`config.mk`:
```
export PLATFORM = asap7
export DESIGN_NAME = ac_regref_seq
export DESIGN_NICKNAME = d
export VERILOG_FILES = /design/src/rtl/ac_regref_seq.sv
export SDC_FILE = /design/constraint.sdc
export NUM_CORES = 1
export LEC_CHECK = 0
export ABC_AREA = 1
export BUFFER_PORTS_ARGS = -buffer_cell BUFx2_ASAP7_75t_R
export CAP_MARGIN = 20
export CORE_AREA = 1.5 1.5 7.5 7.7
export CORNER = TC
export DETAILED_ROUTE_END_ITERATION = 8
export DIE_AREA = 0 0 9 9.2
export PLACE_DENSITY = 0.75
export SYNTH_ARGS = -nofsm -noshare
export SYNTH_HDL_FRONTEND = slang
export SYNTH_SLANG_ARGS = --single-unit
```
`constraint.sdc`:
```
# times in ps, capacitances in fF
create_clock -name clk -period 440 [get_ports clk]
set_input_delay 0 -clock clk [delete_from_list [all_inputs] [get_ports clk]]
set_output_delay 0 -clock clk [all_outputs]
set_load 5 [all_outputs]
```
`src/rtl/ac_regref_seq.sv`:
```
// ---------------------------------------------------------------------------
// ac_regref_seq
//
// Sequences one register-reference instruction on the AC/E datapath. The
// operand word is captured on start. The AC/E micro-operation strobes are
// then issued one per cycle in fixed priority order, and the skip tests are
// evaluated against the updated AC/E. The block reports done/skip and a
// sticky halt.
//
// Ports
//   clk          system clock, rising edge
//   rst_n        synchronous active-low reset
//   start        request, sampled only in IDLE while halt=0
//   op[11:0]     register-reference word, captured with start
//                11 CLA 10 CLE 9 CMA 8 CME 7 CIR 6 CIL 5 INC
//                 4 SPA  3 SNA 2 SZA 1 SZE 0 HLT
//   ac_in        current AC from the AC/E block
//   e_in         current E from the AC/E block
//   ac_clr..ac_inc  AC/E strobes, at most one high per cycle
//   busy         high whenever not IDLE
//   done         one-cycle completion pulse
//   skip         skip result, valid only while done=1
//   halt         sticky halt flag, cleared only by reset
// ---------------------------------------------------------------------------
module ac_regref_seq #(
    parameter int DATA_W = 16
) (
    input  logic              clk,
    input  logic              rst_n,
    input  logic              start,
    input  logic [11:0]       op,
    input  logic [DATA_W-1:0] ac_in,
    input  logic              e_in,
    output logic              ac_clr,
    output logic              ac_cle,
    output logic              ac_cma,
    output logic              ac_cme,
    output logic              ac_cir,
    output logic              ac_cil,
    output logic              ac_inc,
    output logic              busy,
    output logic              done,
    output logic              skip,
    output logic              halt
);

    // state | meaning
    // IDLE  | waiting for start (ignored while halt=1)
    // EXEC  | one strobe per cycle for the highest pending micro-op bit
    // TEST  | AC/E settled; evaluate skip conditions
    // DONE  | done pulse, skip valid, halt raised if HLT was set
    typedef enum logic [1:0] {
        IDLE = 2'd0,
        EXEC = 2'd1,
        TEST = 2'd2,
        DONE = 2'd3
    } state_t;

    state_t      state;
    logic [11:0] pend;

    // Micro-op field of the pending word, bit 6 = CLA ... bit 0 = INC.
    logic [6:0] mop_pend;
    logic [6:0] mop_sel;
    logic [6:0] mop_rest;
    logic       mop_found;

    logic       ac_sign;
    logic       ac_zero;
    logic       test_hit;

    assign mop_pend = pend[11:5];

    // Pick the highest-priority pending micro-op (CLA first, INC last).
    always_comb begin
        mop_sel   = '0;
        mop_found = 1'b0;
        for (int i = 6; i >= 0; i--) begin
            if (mop_pend[i] && !mop_found) begin
                mop_sel[i] = 1'b1;
                mop_found  = 1'b1;
            end
        end
    end

    assign mop_rest = mop_pend & ~mop_sel;

    // Strobes decode straight from state and pending bits so the AC/E block
    // acts on the edge that ends the strobe cycle.
    always_comb begin
        {ac_clr, ac_cle, ac_cma, ac_cme, ac_cir, ac_cil, ac_inc} = 7'b0;
        if (state == EXEC) begin
            {ac_clr, ac_cle, ac_cma, ac_cme, ac_cir, ac_cil, ac_inc} = mop_sel;
        end
    end

    assign ac_sign  = ac_in[DATA_W-1];
    assign ac_zero  = (ac_in == '0);
    assign test_hit = (pend[4] & ~ac_sign)
                    | (pend[3] &  ac_sign)
                    | (pend[2] &  ac_zero)
                    | (pend[1] & ~e_in);

    always_ff @(posedge clk) begin
        if (!rst_n) begin
            state <= IDLE;
            pend  <= '0;
            busy  <= 1'b0;
            done  <= 1'b0;
            skip  <= 1'b0;
            halt  <= 1'b0;
        end else begin
            done <= 1'b0;
            skip <= 1'b0;
            case (state)
                IDLE: begin
                    if (start && !halt) begin
                        pend  <= op;
                        busy  <= 1'b1;
                        state <= (|op[11:5]) ? EXEC : TEST;
                    end
                end
                EXEC: begin
                    pend[11:5] <= mop_rest;
                    if (mop_rest == '0) begin
                        state <= TEST;
                    end
                end
                TEST: begin
                    // skip and done land together so skip is only ever
                    // visible alongside done.
                    skip  <= test_hit;
                    done  <= 1'b1;
                    if (pend[0]) begin
                        halt <= 1'b1;
                    end
                    state <= DONE;
                end
                DONE: begin
                    busy  <= 1'b0;
                    pend  <= '0;
                    state <= IDLE;
                end
                default: begin
                    state <= IDLE;
                end
            endcase
        end
    end

    a_strobe_onehot : assert property (@(posedge clk) disable iff (!rst_n)
        $onehot0({ac_clr, ac_cle, ac_cma, ac_cme, ac_cir, ac_cil, ac_inc}));

    a_skip_only_with_done : assert property (@(posedge clk) disable iff (!rst_n)
        skip |-> done);

    a_busy_matches_state : assert property (@(posedge clk) disable iff (!rst_n)
        busy == (state != IDLE));

    a_halt_sticky : assert property (@(posedge clk) disable iff (!rst_n)
        halt |=> halt);

endmodule

```
* Word level (Yosys, flattened, before mapping) *
Cells that the tools add are included.

storage, ports and cells
  word-level logic and storage cells = 77
  flip-flop bits (word level) = 18

operators by class
  reductions and logical operators = 25
  eq/ne operators = 5
  multiplexer cells = 29
  bitwise gates (word level) = 11

operator list
  cell                  count
  $mux W1               21
  $pmux W7 S3           1
  $logic_not A16 Y1     1
  $mux W12              1
  $pmux W5 S2           1
  $reduce_and A2 Y1     5
  $pmux W2 S4           1
  $and A7 B7 Y7         1
  $logic_and A1 B1 Y1   7
  $logic_not A1 Y1      7
  $logic_not A7 Y1      1
  $not A7 Y7            1
  $reduce_or A7 Y1      1
  $mux W2               3
  $and A1 B1 Y1         4
  $eq A2 B2 Y1 const B  2
  $or A1 B1 Y1          3
  $reduce_bool A3 Y1    1
  $eq A2 B1 Y1 const B  1
  $logic_not A2 Y1      1
  $ne A2 B1 Y1 const B  1
  $ne A2 B2 Y1 const B  1
  $not A1 Y1            2
  $pmux W1 S2           1
  $reduce_bool A2 Y1    1

* Logic depth before layout (Yosys ltp) *
Gate-level depths: netlist of the first run.

  depth in word-level cells = 24
  gate-level depth with buffers = 8

* Worst setup path after synthesis of the first run *
No wires, ideal clock.

  path kind = flip-flop to flip-flop
  from = register state[0]
  to = register pend[8]
  data arrival time = 204.6 ps
  data required time = 421.5 ps
  stages on the path, launching flop included = 9
  setup time = 18.5 ps
  slack = 217.0 ps
  buffers on the path = 1
  clock period less this slack = 223.0 ps
  cells stage by stage = DFFHQNx1 BUFx6f AND2x4 INVx3 NOR2x2 NOR2x2 INVx4 OA21x2 OA21x2

on the way
  longest elaborated chain between the ends = 3
  elaborated cells on any way between the ends = 7

ends and longest elaborated chain
  element                                                              RTL line  RTL
  from (decl)                                                          59        state_t state;
  from (signal assigned)                                               120       state <= (|op[11:5]) ? EXEC : TEST;
  $eq A2 B1 Y1 (tied with other cells)                                 115       case (state)
  $reduce_bool A3 Y1 (no line) / $ne A2 B2 Y1 (equally long branches)  -
  $reduce_and A2 Y1 (no line)                                          -
  to (signal assigned)                                                 118       pend <= op;
  to (signal assigned)                                                 124       pend[11:5] <= mop_rest;
  to (decl)                                                            60        logic [11:0] pend;

Several ways; a longest one is shown, not always the timed one.
A chain may end at the register's enable or synchronous reset.

* Final worst setup path of the first run *
  from = register state[0]
  to = output ac_inc

on the way
  longest elaborated chain between the ends = 2

ends and longest elaborated chain
  element       RTL line  RTL
  $eq A2 B1 Y1  92        if (state == EXEC) begin
  $mux W1       92
  to (decl)     40        output logic ac_inc,

Every way passes these cells.

==> out/results.txt, run 1 <==
Power, Total - 158.6 µW
CTS sink cnt - 18
Drt initial violations - 19
DR vias - 1,449
CTS clk-pin slew, worst paths - 34 ps
Postcts setup bufs - 0
Ratio of cells with drive above 1 in the final layout - 46.26%
# fillers - 212
Fin. Hold Viols - 0
Async S/R FF share, synth - 0%
PnR worst setup slack - 136.8 ps
Post-CTS resize count - 0
VDD IR max - 2.005 mV
Avg Cell Area, Syn - 0.1166 µm²
IO Count - 43
FF+latch count, synth - 18
Max Slew Vio Count - 0
Final setup viols - 0
Reg2Reg Setup Slack - 151 ps
Top cells by count, synth - INVx1, DFFHQNx1, NOR2x1
Most common cell in the netlist - INVx1
Mapped Area - 17.38 µm²
Post-synth top area cell - DFFHQNx1
Num CTS Buffers - 3
Area grow syn2layout - 34.31%
CP Launch Type - flop
Clk Latency, worst-skew pair - 46 ps
DR DRC count - 0
Sequential-to-total area share from yosys stat - 30.20%
First-pass GRT wire length - 617 µm
DR pass1 iterations - 2
Max FO, Critical Path - 12
Predominant post-synthesis flop cell - DFFHQNx1
Setup WS pre-CTS - 149.7 ps
Ranking of synthesized cells by area - DFFHQNx1, NOR2x1, INVx1
Antenna-violating nets left - 0
Status - finished clean
GPL Wtd Cong - 0.4770
DIE WIDTH - 9 µm
Post-DP HPWL - 312 µm
Shortest period the worst path allows - 303.2 ps
Number of port buffers - 42
Number of distinct library cells after synthesis - 27
Mapped Cells - 149
CTS max path bufs - 2
Htree depth - 1
Gr usage total - 5.689%
Critical path required time - 440 ps
Fmax - 3298 MHz
YS warnings - 1
CP Data Arrival Time - 303 ps
Max_slew headroom - 68.45%
Nets - 247
Hold Path Class - in2reg
Pwr Density - 6796 nW/µm²
Setup tns final - 0 ps
Final worst-path cycle share - 68.92%
Via density - 5.616
Diodes inserted - 0
FP Rows - 22
GRT Residual Overflow - 0
Syn Nets - 181
Initial Util - 49.25%
Final wirelength - 380 µm
Setup repair after global routing missed its margin - false
CP endpoint kind - primary output
Area share of the largest cell type after synthesis - 30.20%
Max Cap Viol - 0
Core area - 35.28 µm²
Clock Skews - 4.344 ps
Leakage - 18.82 nW
Number of global-route vias before repair - 1,498
Largest net degree at the start of global routing - 17
Root buffer cell - BUFx2
Die Area - 82.80 µm²
Drt wl/cell - 1.473 µm
Crit path kind - reg2out
Worst-Margin Slew - 101.0 ps
CTS tree - built
Die Ht - 9.200 µm
-- placed cells by master, fill, tap and decap left out, drive strengths merged --
cell type	count
AO22	7
NAND3	3
OAI22	1
NOR3	3
AND2	11
OR3	2
AO21	4
OA21	10
AO32	2
AND4	3
AND3	6
BUF	70
NOR2	17
AOI221	1
OR2	3
OAI21	6
DFFHQN	18
NAND2	10
INV	28
AOI21	9
-- power by group --
part / switching, mW / internal, mW
sequential: 0.00622 / 0.0571
clock: 0.0158 / 0.0112
combinational: 0.0388 / 0.0295
-- logic make-up after synthesis --
group	count (synthesis)	share of synthesized area, %
AOI/OAI and AO/OA	40	26.59
and+or+nand+nor	58	32.97
DFF	18	30.20
buffers and inverters	33	10.23
-- final cells by class --
cell class                 instances  area, µm²  area share (%)
timing repair buffer              66      4.811           20.61
multi-input combinational         98      10.35           44.35
clock buffer                       4     0.3353           1.437
tap                               44      1.283           5.497
sequential                        18      5.249           22.49
inverter                          28      1.312           5.621
-- layer usage --
metal / vias up / track usage, % / part of all wire, % / wire length (µm)
M1: 617 / - / - / -
M2: 726 / 10.59 / 34 / 129
M3: 74 / 11.65 / 49 / 186
M4: 30 / 2.482 / 9.5 / 36
M5: 2 / 3.003 / 7.1 / 27
M6: 0 / 0 / 0 / 0
M7: - / 0 / 0 / 0
-- flip-flops by register name, summed over array words and instances, names as in the netlist --
register and cells:
pend 12, state 2, busy 1, done 1, halt 1, skip 1
-- per-stage QoR --
step | hold slack [ps] | std cells | area, µm² | utilization (%)
6_report | 7.919 | 258 | 23.34 | 66.16
5_1_grt | 5.777 | 258 | 23.34 | 66.16
4_1_cts | 7.702 | 258 | 23.34 | 66.16
3_5_place_dp | 29.73 | 230 | 21.26 | 60.25
3_3_place_gp | 29.17 | 230 | 21.26 | 60.25
2_1_floorplan | 7.023 | 149 | 17.38 | -
-- critical path, cell delays in order, from the launching register on --
cell	delay (ps)
DFFHQNx1	93
NOR2x1	67
INVx1	44
NOR2x1	19
BUFx2	30
-- worst paths after layout --
check | start | to | cells past startpoint
worst max register to register | state[0]$_SDFFE_PN0P_ | state[1]$_SDFFE_PN0P_ | 7
worst min-delay path | op[7] | pend[7]$_SDFFE_PN0P_ | 5
worst min register to register | pend[0]$_SDFFE_PN0P_ | halt$_SDFFE_PN0P_ | 2
worst max-delay path | state[0]$_SDFFE_PN0P_ | ac_inc | 4
-- what timing repair did --
item                       4_1_cts  5_1_grt
hold buffers                    24        0
hold endpoints to repair        17        0
setup endpoints to repair        0        0
(Power assumes the default switching activity.)
==> run 2: changes to the inputs <==
==> constraint.sdc (replaced) <==
# times in ps, capacitances in fF
create_clock -name clk -period 300 [get_ports clk]
set_input_delay 0 -clock clk [delete_from_list [all_inputs] [get_ports clk]]
set_output_delay 0 -clock clk [all_outputs]
set_load 5 [all_outputs]
==> out/results.txt, run 2 (synthesis gave the netlist of run 1 again) <==
Status - finished clean
DR DRC count - 0 (unchanged)
Final wirelength - 384 µm (+1.1%)
GRT Residual Overflow - 0 (unchanged)
Max reg flops - 12 (unchanged)
CTS tree - built
DR pass1 iterations - 4 (+2)
Initial Util - 49.25% (unchanged)
First-pass GRT wire length - 637 µm (+3.2%)
Largest registers - pend (12), state (2)
Root buffer cell - BUFx2
Crit path kind - reg2out
Most used cell, CP - NOR2x1
Post-CTS resize count - 0 (unchanged)
CTS clk-pin slew, worst paths - 29 ps (-4 ps)
Hold bufs inserted after CTS - 24 (unchanged)
Num CTS Buffers - 3 (unchanged)
Hold Path Class - in2reg
IO Count - 43 (unchanged)
Max Slew Vio Count - 0 (unchanged)
Worst-Margin Slew - 92.32 ps (-8.652 ps)
Final worst-path cycle share - 94.96%
Drt wl/cell - 1.488 µm (+1.1%)
Fmax - 3510 MHz
Setup crit start - state[0]$_SDFFE_PN0P_
Drt initial violations - 11 (-8)
Buf/Inv on CP - 3 (+1)
CP endpoint kind - primary output
Setup tns final - 0 ps (unchanged)
# fillers - 191 (-9.9%)
Post-DP HPWL - 323.5 µm (+3.7%)
FP Rows - 22 (unchanged)
Clk Latency, worst-skew pair - 45 ps (-2 ps)
Gr usage total - 5.963% (+0.27 points)
Hold Crit Start - op[7]
Setup repair after global routing missed its margin - false
Shortest period the worst path allows - 284.9 ps
Diodes inserted - 0 (unchanged)
Core area - 35.28 µm² (unchanged)
GPL Wtd Cong - 0.4924 (+3.2%)
CP max-delay cell - DFFHQNx1
Pwr Density - 9686 nW/µm² (+43%)
DIE WIDTH - 9 µm (unchanged)
Max Cap Viol - 0 (unchanged)
Hold Path Stages - 5 (unchanged)
Ratio of cells with drive above 1 in the final layout - 46.26% (unchanged)
Die Ht - 9.200 µm (unchanged)
Largest net degree at the start of global routing - 17 (unchanged)
Most common cell after layout, fill and taps aside - BUFx2
Max_slew headroom - 71.15% (+2.7 points)
DR vias - 1,461 (+0.83%)
Die Area - 82.80 µm² (unchanged)
Worst r2r src - state[0]$_SDFFE_PN0P_
Number of port buffers - 42 (unchanged)
Via density - 5.663 (+0.83%)
CP Data Arrival Time - 285 ps (-18 ps)
Final setup viols - 0 (unchanged)
Critical path cell sequence - NOR2x1 > BUFx3 > INVx1 > NOR2x1 > BUFx2
Clock Skews - 3.441 ps (-0.9031 ps)
Top reg by flops - pend
Levels on crit path - 5 (+1)
Postcts setup bufs - 0 (unchanged)
CTS max path bufs - 2 (unchanged)
CP max stage delay - 93 ps (about the same)
Area grow syn2layout - 34.15%
Leakage - 18.81 nW (about the same)
Nets - 248 (+0.40%)
Most frequent cells in the layout - BUFx2, INVx1, DFFHQNx1
Number of global-route vias before repair - 1,488 (-0.67%)
Htree depth - 1 (unchanged)
VDD IR max - 2.836 mV (+41%)
Antenna-violating nets left - 0 (unchanged)
CTS sink cnt - 18 (unchanged)
CP Launch Type - flop
Max FO, Critical Path - 11 (-1)
Fin. Hold Viols - 0 (unchanged)
Reg2reg path depth - 8 (+1)
Power, Total - 225.8 µW (+42%)
Largest delay share family, worst path - flip-flops
Critical path required time - 300 ps (-140 ps)
-- run 2: cell count changes in the layout (fill, tap and decap cells not counted) --
cell    before  now
BUFx3        0    1
BUFx4f       1    0
-- run 2: layer usage --
metal,track usage (%),vias up,wire [µm]
M7,0,-,0
M6,0,0,0
M2,11.39,739,131
M5,3.153,0,25
M1,-,618,-
M4,2.432,25,35
M3,12.10,79,191
-- run 2: final cells by class --
type	count	area, µm²	area share, %
Multi-Input combinational cell	98	10.35	44.40
Clock buffer	3	0.2187	0.9381
Timing Repair Buffer	67	4.899	21.01
Sequential cell	18	5.249	22.51
Inverter	28	1.312	5.629
Tap cell	44	1.283	5.503
-- run 2: path summary, 6_finish.rpt --
| path | slack, ps | endpoint |
|---|---|---|
| worst max-delay path | 15 | ac_inc |
| worst max register to register | 22 | pend[1]$_SDFFE_PN0P_ |
| worst min-delay path | 11 | pend[7]$_SDFFE_PN0P_ |
| worst min register to register | 64 | halt$_SDFFE_PN0P_ |
-- run 2: where the power goes --
group | internal, mW | switching, mW | leakage [nW]
sequential | 0.0839 | 0.00922 | 4.04
clock | 0.0105 | 0.0208 | 0.205
combinational | 0.0441 | 0.0573 | 14.6
total | 0.138 | 0.0874 | 18.8
-- run 2: tightest hold or removal path, stage by stage --
cell	delay, ps
BUFx2	15
BUFx2	18
INVx1	9
OAI22x1	8
OA21x2	22
-- run 2: stage by stage --
stage | hold WS [ps] | util, % | setup slack [ps] | std cells | instance area, µm²
global route | 6.843 | 66.07 | 5.307 | 258 | 23.31
CTS | 9.428 | 66.07 | 17.94 | 258 | 23.31
detailed placement | 29.75 | 60.50 | 41.56 | 231 | 21.35
floorplan | 7.023 | - | 76.97 | 149 | 17.38
global placement | 29.11 | 60.50 | 46.95 | 231 | 21.35
finish | 10.73 | 66.07 | 15.12 | 258 | 23.31
